<file path="config.mk">
export PLATFORM = asap7
export DESIGN_NAME = reu_dma_seq
export DESIGN_NICKNAME = d
export VERILOG_FILES = /design/src/rtl/reu_dma_seq.sv
export SDC_FILE = /design/constraint.sdc
export NUM_CORES = 1
export LEC_CHECK = 0
export BUFFER_PORTS_ARGS = -buffer_cell BUFx4_ASAP7_75t_R
export CORE_MARGIN = 2.5
export CORE_UTILIZATION = 30
export CORNER = BC
export CTS_BUF_LIST = BUFx8_ASAP7_75t_R
export CTS_CLUSTER_SIZE = 30
export DETAILED_ROUTE_END_ITERATION = 16
export GPL_TIMING_DRIVEN = 0
export PLACE_DENSITY = 0.63
export SLEW_MARGIN = 10
export SYNTH_ARGS = -nofsm -noshare
export SYNTH_HDL_FRONTEND = slang
export SYNTH_SLANG_ARGS = --single-unit
</file>
<file path="constraint.sdc">
# times in ps, capacitances in fF
create_clock -name C8M -period 220 [get_ports C8M]
set_input_delay 22 -clock C8M [delete_from_list [all_inputs] [get_ports C8M]]
set_output_delay 22 -clock C8M [all_outputs]
set_load 2 [all_outputs]
</file>
<file path="src/rtl/reu_dma_seq.sv">
`default_nettype none
// ============================================================================
// Module  : reu_dma_seq
// Brief   : REU DMA sequencer; turns a programmed stash/fetch/swap/verify
//           transfer into per-PHI2 SDRAM and C64-bus request strobes.
// Revision: 1.0
// ============================================================================
module reu_dma_seq #(
    parameter int REU_AW = 24
) (
    input  logic              C8M,
    input  logic              RESET,
    input  logic              CYC,
    input  logic              BA,
    input  logic              START,
    input  logic [1:0]        TYPE,
    input  logic              FIXC,
    input  logic              FIXR,
    input  logic              AUTOLOAD,
    input  logic [15:0]       C64A_BASE,
    input  logic [REU_AW-1:0] REUA_BASE,
    input  logic [15:0]       LEN_BASE,
    input  logic [7:0]        C64D,
    input  logic [7:0]        RDD,
    output logic              nDMA,
    output logic              RDCMD,
    output logic              WRCMD,
    output logic [REU_AW-1:0] A,
    output logic [15:0]       C64A,
    output logic              C64RD,
    output logic              C64WR,
    output logic [7:0]        SWAPD,
    output logic              BUSY,
    output logic              EOB,
    output logic              VERR,
    output logic [15:0]       LEN
);

    localparam logic [2:0] S_IDLE  = 3'd0;
    localparam logic [2:0] S_REQ   = 3'd1;
    localparam logic [2:0] S_XFER  = 3'd2;
    localparam logic [2:0] S_SWAP2 = 3'd3;
    localparam logic [2:0] S_FIN   = 3'd4;

    localparam logic [1:0] T_STASH  = 2'b00;
    localparam logic [1:0] T_FETCH  = 2'b01;
    localparam logic [1:0] T_SWAP   = 2'b10;
    localparam logic [1:0] T_VERIFY = 2'b11;

    // Strobe vector order: {RDCMD, WRCMD, C64RD, C64WR}
    localparam logic [3:0] c_STRB_NONE  = 4'b0000;
    localparam logic [3:0] c_STRB_SWAPW = 4'b0101;

    logic [2:0]        state_q, state_d;
    logic [REU_AW-1:0] a_q, a_d;
    logic [15:0]       c64a_q, c64a_d;
    logic [15:0]       len_q, len_d;
    logic [7:0]        swapd_q, swapd_d;
    logic [3:0]        strb_q, strb_d;
    logic              ndma_q, ndma_d;
    logic              busy_q, busy_d;
    logic              eob_q, eob_d;
    logic              verr_q, verr_d;
    logic              stall_q, stall_d;

    logic              w_go;
    logic              w_last;
    logic              w_mism;
    logic              w_complete;
    logic [3:0]        w_p1;

    assign w_go   = CYC & BA;
    assign w_last = (len_q == 16'd1);
    assign w_mism = (TYPE == T_VERIFY) && (C64D != RDD);

    // A byte completes when its final command was held for a full, un-stalled PHI2 period
    assign w_complete = w_go && !stall_q &&
                        (((state_q == S_XFER) && (TYPE != T_SWAP)) || (state_q == S_SWAP2));

    always_comb begin
        unique case (TYPE)
            T_STASH:  w_p1 = 4'b0110;
            T_FETCH:  w_p1 = 4'b1001;
            default:  w_p1 = 4'b1010;
        endcase
    end

    always_ff @(posedge C8M or posedge RESET) begin
        if (RESET) begin
            state_q <= S_IDLE;
            a_q     <= '0;
            c64a_q  <= 16'h0000;
            len_q   <= 16'h0000;
            swapd_q <= 8'h00;
            strb_q  <= c_STRB_NONE;
            ndma_q  <= 1'b1;
            busy_q  <= 1'b0;
            eob_q   <= 1'b0;
            verr_q  <= 1'b0;
            stall_q <= 1'b0;
        end else begin
            state_q <= state_d;
            a_q     <= a_d;
            c64a_q  <= c64a_d;
            len_q   <= len_d;
            swapd_q <= swapd_d;
            strb_q  <= strb_d;
            ndma_q  <= ndma_d;
            busy_q  <= busy_d;
            eob_q   <= eob_d;
            verr_q  <= verr_d;
            stall_q <= stall_d;
        end
    end

    always_comb begin
        state_d = state_q;
        case (state_q)
            S_IDLE:  if (START) state_d = S_REQ;
            S_REQ:   if (w_go) state_d = S_XFER;
            S_XFER: begin
                if (w_go && !stall_q) begin
                    if (TYPE == T_SWAP)       state_d = S_SWAP2;
                    else if (w_last || w_mism) state_d = S_FIN;
                end
            end
            S_SWAP2: if (w_go && !stall_q) state_d = w_last ? S_FIN : S_XFER;
            S_FIN:   state_d = S_IDLE;
            default: state_d = S_IDLE;
        endcase
    end

    always_comb begin
        a_d     = a_q;
        c64a_d  = c64a_q;
        len_d   = len_q;
        swapd_d = swapd_q;
        strb_d  = strb_q;
        ndma_d  = ndma_q;
        busy_d  = busy_q;
        eob_d   = eob_q;
        verr_d  = verr_q;
        stall_d = stall_q;

        // The final byte keeps LEN at 1 so software sees a completed block
        if (w_complete) begin
            a_d    = FIXR ? a_q : a_q + REU_AW'(1);
            c64a_d = FIXC ? c64a_q : c64a_q + 16'd1;
            if (!w_last) len_d = len_q - 16'd1;
        end

        case (state_q)
            S_IDLE: begin
                if (START) begin
                    a_d     = REUA_BASE;
                    c64a_d  = C64A_BASE;
                    len_d   = LEN_BASE;
                    eob_d   = 1'b0;
                    verr_d  = 1'b0;
                    busy_d  = 1'b1;
                    ndma_d  = 1'b0;
                    stall_d = 1'b0;
                    strb_d  = c_STRB_NONE;
                end
            end
            S_REQ: begin
                if (CYC) strb_d = BA ? w_p1 : c_STRB_NONE;
            end
            S_XFER: begin
                if (CYC) begin
                    if (!BA) begin
                        strb_d  = c_STRB_NONE;
                        stall_d = 1'b1;
                    end else if (stall_q) begin
                        strb_d  = w_p1;
                        stall_d = 1'b0;
                    end else if (TYPE == T_SWAP) begin
                        swapd_d = RDD;
                        strb_d  = c_STRB_SWAPW;
                    end else if (w_last || w_mism) begin
                        strb_d = c_STRB_NONE;
                        ndma_d = 1'b1;
                        busy_d = 1'b0;
                        eob_d  = w_last;
                        verr_d = w_mism;
                    end else begin
                        strb_d = w_p1;
                    end
                end
            end
            S_SWAP2: begin
                if (CYC) begin
                    if (!BA) begin
                        strb_d  = c_STRB_NONE;
                        stall_d = 1'b1;
                    end else if (stall_q) begin
                        strb_d  = c_STRB_SWAPW;
                        stall_d = 1'b0;
                    end else if (w_last) begin
                        strb_d = c_STRB_NONE;
                        ndma_d = 1'b1;
                        busy_d = 1'b0;
                        eob_d  = 1'b1;
                    end else begin
                        strb_d = w_p1;
                    end
                end
            end
            S_FIN: begin
                if (AUTOLOAD) begin
                    a_d    = REUA_BASE;
                    c64a_d = C64A_BASE;
                    len_d  = LEN_BASE;
                end
            end
            default: ;
        endcase
    end

    assign nDMA  = ndma_q;
    assign RDCMD = strb_q[3];
    assign WRCMD = strb_q[2];
    assign C64RD = strb_q[1];
    assign C64WR = strb_q[0];
    assign A     = a_q;
    assign C64A  = c64a_q;
    assign LEN   = len_q;
    assign SWAPD = swapd_q;
    assign BUSY  = busy_q;
    assign EOB   = eob_q;
    assign VERR  = verr_q;

endmodule
`default_nettype wire
</file>
==> summary.md, run 1 <==
| Metric | Value |
|---|---|
| CTS tree | built |
| Actual slew at the worst max-slew pin | 77.2 ps |
| Status | finished, violations left |
| Flop-to-flop setup slack | -10 ps |
| Nets | 903 |
| Slowest CP cell | DFFASRHQNx1 |
| Yosys cell types | 34 |
| First-pass GRT wire length | 3220 µm |
| Core area | 234 µm² |
| Fmax achieved | 4350 MHz |
| Root Driver | BUFx8 |
| CTS Sinks | 76 |
| Avg Inst Size Synth | 0.133 µm² |
| GR Util All Layers | 6.20% |
| Crit end category | flip-flop |
| Ant. Diodes | 0 |
| Worst Hold Slack | 2.27 ps |
| Final setup fails | 14 |
| Critical Path AT | 258 ps |
| Critical Path, Cell by Cell | OR3x1 > OR3x1 > OR4x1 > BUFx6f > OR4x1 > XNOR2x2 > AO21x1 |
| RSZ-0062 raised after global routing | true |
| Maxcap violations | 0 |
| Critical path data required time | 248 ps |
| Post-Syn Area | 71.9 µm² |
| Startpoint types | flip-flop |
| Final min period | 230 ps |
| Via count | 6058 |
| Port buffer count | 150 |
| Kind of critical path | reg2reg |
| Hold crit path type | in2reg |
| Peak VDD IR | 6780 µV |
| Total CTS buffers | 9 |
| Vias in the first global route | 5751 |
| Crit path buf inv count | 1 |
| Max_slew headroom | 75.9% |
| CTS H-tree lvls | 3 |
| Fin. Hold Viols | 0 |
| RR Startpoint | A[2]$_DFF_PP0_ |
| Failing checks | setup timing |
| Die area | 420 µm² |
| Fin cells | 937 |
| Die height | 20.5 µm |
| Critical-path maximum fanout | 10 |
| Drt drc | 0 |
| Die extent in x | 20.5 µm |
| Pwr/cell area | 33500 nW/µm² |
| Max layer used | M5 |
| WHS Endpoint | LEN[6]$_DFF_PP0_ |
| Clock latency on the worst-skew pair | 42 ps |
| R2R Path End | A[8]$_DFF_PP0_ |
| Synth warnings | 1 |
| Placed cells | 879 |
| Avg WL per Cell | 2.31 µm |
| Synthesis-to-layout area growth | 39.9% |
| Hold Crit Depth | 2 |
| # IOs | 154 |
| Worst-path clk slew | 13 ps |
| Fin. max-slew vios | 0 |
| R2R depth | 7 |
| M4 wire len | 282 µm |
| First drt pass iteration count | 4 |
| Largest stage delay, worst path | 49 ps |
| Post-synthesis cell count | 542 |
| FF+latch count, synth | 76 |
| Clock Tree Buf Depth | 2 |
| Routability cong. | 0.553 |
| Final wirelength | 2160 µm |
| Final core occ | 43.1% |
| Final setup margin | -9.96 ps |
| Clock Skew | 2.50 ps |
| ANT nets after route | 0 |
| Seq/Total Area, Yosys | 40.1% |
| Drt first-iter violations | 138 |
| Crit-path leading delay family | simple AND/OR/NAND/NOR gates |
| Total grt overflow | 0 |
| Layout cell share with drive strength beyond 1 | 43.4% |
| Hold path start | LEN_BASE[6] |
| Tcrit/Tclk final | 105% |
| M2 Routed Length | 764 µm |
| # rows | 56 |
| Crit path depth | 7 |
| DR WL M3 | 935 µm |
| Vias/cell | 6.47 |
| DP HPWL | 1700 µm |
| Largest net degree at the start of global routing | 77 |
| Initial Util | 30.8% |
| P_leak | 56.5 nW |
per-stage QoR:
stage / setup WS (ps) / power (mW) / setup TNS, ps / instance area [µm²]
final: -9.96 / 3.37 / -106 / 101
after floorplan: -0.587 / 2.26 / -2.95 / 75.2
after CTS: -8.43 / 3.38 / -102 / 99.0
after global routing: -14.6 / 3.52 / -172 / 101
after global placement: -16.3 / 2.89 / -475 / 93.8
after detailed placement: -15.6 / 2.90 / -386 / 93.8
cell usage in the layout (no fill, tap or decap), drive strengths merged, types with 12 or more instances in the layout:
master	count
OA21	15
AO21	72
AND2	48
XNOR2	38
TIEHI	76
AND3	22
NOR2	12
DFFASRHQN	76
OR3	27
BUF	229
OR4	13
INV	93
NAND2	13
how the worst max path moves through the flow:
stage | start | end | slack (ps)
2_1_floorplan | A[1]$_DFF_PP0_ | A[8]$_DFF_PP0_ | -0.6
3_3_place_gp | state_q[1]$_DFFE_PP0P_ | A[18]$_DFF_PP0_ | -16
3_5_place_dp | state_q[1]$_DFFE_PP0P_ | A[8]$_DFF_PP0_ | -16
4_1_cts | A[2]$_DFF_PP0_ | A[18]$_DFF_PP0_ | -8
5_1_grt | A[2]$_DFF_PP0_ | A[18]$_DFF_PP0_ | -15
6_report | A[2]$_DFF_PP0_ | A[8]$_DFF_PP0_ | -10
layout make-up:
type / instances / area (µm²)
clock inverters: 5 / 0.335
repair buffers: 194 / 19.4
well taps: 112 / 3.27
tie cells: 76 / 3.32
inverters: 88 / 3.89
plain buffers: 25 / 2.22
multi-input cells: 351 / 37.6
fillers: 1269 / 133
flip-flops and latches: 76 / 28.8
clock buffers: 10 / 1.75
flip-flops by register name, indices dropped and copies added, names as in the netlist:
register  flops
SWAPD         8
C64A         16
LEN          16
EOB           1
strb_q        4
VERR          1
nDMA          1
stall_q       1
A            24
BUSY          1
state_q       3
synth_stat cells (all sizes together):
library cell	number	area share [%]
OA22	2	0.41
AND4	11	1.6
OR3	27	3.3
OA21	15	2.1
OA211	4	0.65
XNOR2	38	8.6
NAND3	1	0.22
AO221	9	1.8
OAI21	10	1.6
AOI22	1	0.20
NOR3	2	0.45
AND5	4	0.65
AO22	3	0.55
AO21	72	8.8
OR4	13	1.8
NOR2	12	1.5
XOR2	1	0.22
AND2	48	5.8
NAND2	13	1.6
AOI211	3	0.73
AND3	22	2.7
OR5	11	1.8
AOI21	7	1.1
AO31	1	0.32
AO32	9	1.5
INV	88	5.4
AO222	3	0.73
DFFASRHQN	76	40
BUF	26	2.7
TIEHI	1	0.061
OR2	9	1.1
per-layer routing:
layer	track usage [%]	up-vias
M7	0	-
M6	0	0
M4	3.86	103
M3	11.1	353
M5	3.34	0
M2	12.4	3276
M1	-	2326
logic make-up (layout without fill, tap and decap cells):
logic type      Yosys count  after routing  share of synthesized area (%)
compound gates          139            139                           20.5
xor+xnor                 39             39                           8.84
buf+inv                 114            322                           8.09
flops                    76             76                           40.1
other cells               1             76                         0.0608
simple gates            173            173                           22.4
what timing repair did:
item / 4_1_cts / 5_1_grt
pin swaps: 3 / 6
gates cloned: 0 / 0
hold buffers: 20 / 2
setup buffers: 14 / 6
endpoints found under the setup margin: 58 / 47
gates resized for setup: 12 / 10
endpoints found under the hold margin: 20 / 10
report_power, final:
part / internal (mW) / switching, mW / total [mW]
Combinational: 1.08 / 0.817 / 1.89
Sequential: 0.853 / 0.209 / 1.06
Clock: 0.214 / 0.201 / 0.416
Total: 2.14 / 1.23 / 3.37
No activity file was read; power rests on OpenSTA's default activity.
==> inputs of run 2 (changes only) <==
--- a/config.mk
+++ b/config.mk
@@ -14,5 +14,5 @@
 export DETAILED_ROUTE_END_ITERATION = 16
 export GPL_TIMING_DRIVEN = 0
-export PLACE_DENSITY = 0.63
+export REMOVE_ABC_BUFFERS = 1
 export SLEW_MARGIN = 10
 export SYNTH_ARGS = -nofsm -noshare
==> constraint.sdc (replaced) <==
# times in ps, capacitances in fF
create_clock -name C8M -period 220 [get_ports C8M]
set_input_delay 11 -clock C8M [delete_from_list [all_inputs] [get_ports C8M]]
set_output_delay 11 -clock C8M [all_outputs]
set_load 2 [all_outputs]
==> run 2 against run 1 <==
The flow still finishes with violations (setup timing). Hold slack improved by 1.4 ps. Wire length is 1.0% lower. Sequential power hardly changed. Global-route usage down 0.12 points. Final cell count up 6.9%.
==> summary.md, run 2 (synthesis gave the netlist of run 1 again) <==
| Metric | Value |
|---|---|
| Status | finished, violations left |
| Failing checks | setup timing |
| Total grt overflow | 0 (unchanged) |
| Critical Path AT | 261 ps (+3 ps) |
| Fin. max-slew vios | 0 (unchanged) |
| Final setup margin | -13.6 ps (-3.66 ps) |
| Via count | 6258 (+3.3%) |
| CTS Sinks | 76 (unchanged) |
| FF+latch area | 28.8 µm² (unchanged) |
| Core area | 234 µm² (unchanged) |
| Clock Skew | 3.20 ps (+0.700 ps) |
| Final core occ | 45.4% (+2.4 points) |
| Max_slew headroom | 73.4% (-2.5 points) |
| Avg WL per Cell | 2.14 µm (-7.4%) |
| Tot Pwr | 3.41 mW (+1.1%) |
| DP HPWL | 1580 µm (-6.8%) |
| Fillcell total | 1266 (-0.24%) |
| Maxcap violations | 0 (unchanged) |
| Total CTS buffers | 9 (unchanged) |
| Area of the multi-input gates | 38.0 µm² (+0.93%) |
| Pwr/cell area | 32100 nW/µm² (-4.1%) |
| Fmax achieved | 4280 MHz (-1.6%) |
| Fin. Hold Viols | 0 (unchanged) |
| Largest register FFs | 24 (unchanged) |
| # IOs | 154 (unchanged) |
| Nets | 967 (+7.1%) |
| Setup_tns | -132 ps (-26.0 ps) |
| Tcrit/Tclk final | 106% (+1.7 points) |
| Actual slew at the worst max-slew pin | 85.1 ps (+7.96 ps) |
| Synthesis-to-layout area growth | 47.5% |
| Kind of critical path | reg2reg |
| Worst Hold Slack | 3.68 ps (+1.42 ps) |
| Die height | 20.5 µm (unchanged) |
| Largest net degree at the start of global routing | 43 (-44%) |
| CTS H-tree lvls | 3 (unchanged) |
| Worst-path clk slew | 13 ps (about the same) |
| Port buffer count | 153 (+2.0%) |
| Startpoint types | flip-flop |
| P_leak | 60.8 nW (+7.5%) |
| Clock latency on the worst-skew pair | 42 ps (about the same) |
| Initial Util | 30.8% (unchanged) |
| GR Util All Layers | 6.08% (-0.12 points) |
| Clock Tree Buf Depth | 2 (unchanged) |
| First drt pass iteration count | 4 (unchanged) |
| Vias in the first global route | 5977 (+3.9%) |
| Drt first-iter violations | 174 (+26%) |
| ANT nets after route | 0 (unchanged) |
| Hold crit path type | in2reg |
| Commonest non-fill, non-tap cell in the layout | BUFx4 |
| Layout cell share with drive strength beyond 1 | 47.8% (+4.4 points) |
| Root Driver | BUFx8 |
| RSZ-0062 raised after global routing | true |
| Ant. Diodes | 0 (unchanged) |
| Routability cong. | 0.506 (-8.6%) |
| # rows | 56 (unchanged) |
| Die extent in x | 20.5 µm (unchanged) |
| Die area | 420 µm² (unchanged) |
| CTS tree | built |
| Peak VDD IR | 7620 µV (+12%) |
| Final setup fails | 20 (+6) |
| Critical path data required time | 247 ps (about the same) |
| Critical-path maximum fanout | 4 (-6) |
| Crit end category | flip-flop |
| Most frequent cells in the layout | 153 x BUFx4, 89 x BUFx2, 85 x INVx1 |
| Final wirelength | 2140 µm (-1.0%) |
| First-pass GRT wire length | 3230 µm (+0.28%) |
| Final min period | 234 ps (+3.66 ps) |
| Drt drc | 0 (unchanged) |
| Vias/cell | 6.25 (-3.4%) |
run 2: cell types whose count changed in the layout (fill, tap and decap cells not counted), sizes merged:
cell  change
BUF      +62
AO21      +1
OR4       +1
INV       +1
run 2: timing repair:
| action | in CTS | in global routing |
|---|---|---|
| resized for setup | 13 | 3 |
| hold buffers | 87 | 2 |
| cloned | 2 | 0 |
| hold endpoints to repair | 87 | 2 |
| setup buffers | 19 | 15 |
| endpoints found under the setup margin | 74 | 36 |
| pin swaps | 7 | 25 |
run 2: metrics by stage:
stage	worst slack, ps	cells	area (µm²)
floorplan	-73.6	591	73.2
global placement	-133	856	92.1
detailed placement	-98.7	861	93.5
CTS	-11.8	985	104
global route	-18.2	1002	106
finish	-13.6	1002	106
run 2: final timing paths:
path | from | slack [ps] | cells past startpoint | end
setup / recovery | A[2]$_DFF_PP0_ | -14 | 7 | A[8]$_DFF_PP0_
hold / removal | LEN_BASE[6] | 4 | 3 | LEN[6]$_DFF_PP0_
setup reg to reg | A[2]$_DFF_PP0_ | -14 | 7 | A[8]$_DFF_PP0_
hold reg to reg | VERR$_DFFE_PP0P_ | 39 | 1 | VERR$_DFFE_PP0P_
max in group asynchronous | RESET | 112 | 6 | nDMA$_DFFE_PP1P_
min in group asynchronous | RESET | 13 | 4 | A[15]$_DFF_PP0_
run 2: layout make-up:
cell class	instances	area share [%]
timing repair buffer	281	25.1
sequential	76	27.2
tie	76	3.13
multi-input combinational	353	35.8
clock inverter	6	0.440
inverter	88	3.67
tap	112	3.08
clock buffer	10	1.65
run 2: metal layers:
metal	up-vias	track usage, %	routed length [µm]
M7	-	0	0
M6	0	0	0
M5	0	2.23	127
M4	86	3.08	234
M3	302	11.5	960
M2	3407	13.0	820
M1	2463	-	-
run 2: critical path, stage by stage (launching register included):
cell	delay (ps)
DFFASRHQNx1	48
OR3x1	26
OR3x1	23
OR4x2	39
BUFx3	19
OR4x1	28
XNOR2x2	21
AO21x1	14
run 2: report_power, final:
group | total [mW] | internal [mW] | switching [mW]
sequential | 1.07 | 0.853 | 0.215
combinational | 1.92 | 1.10 | 0.814
clock | 0.429 | 0.220 | 0.209
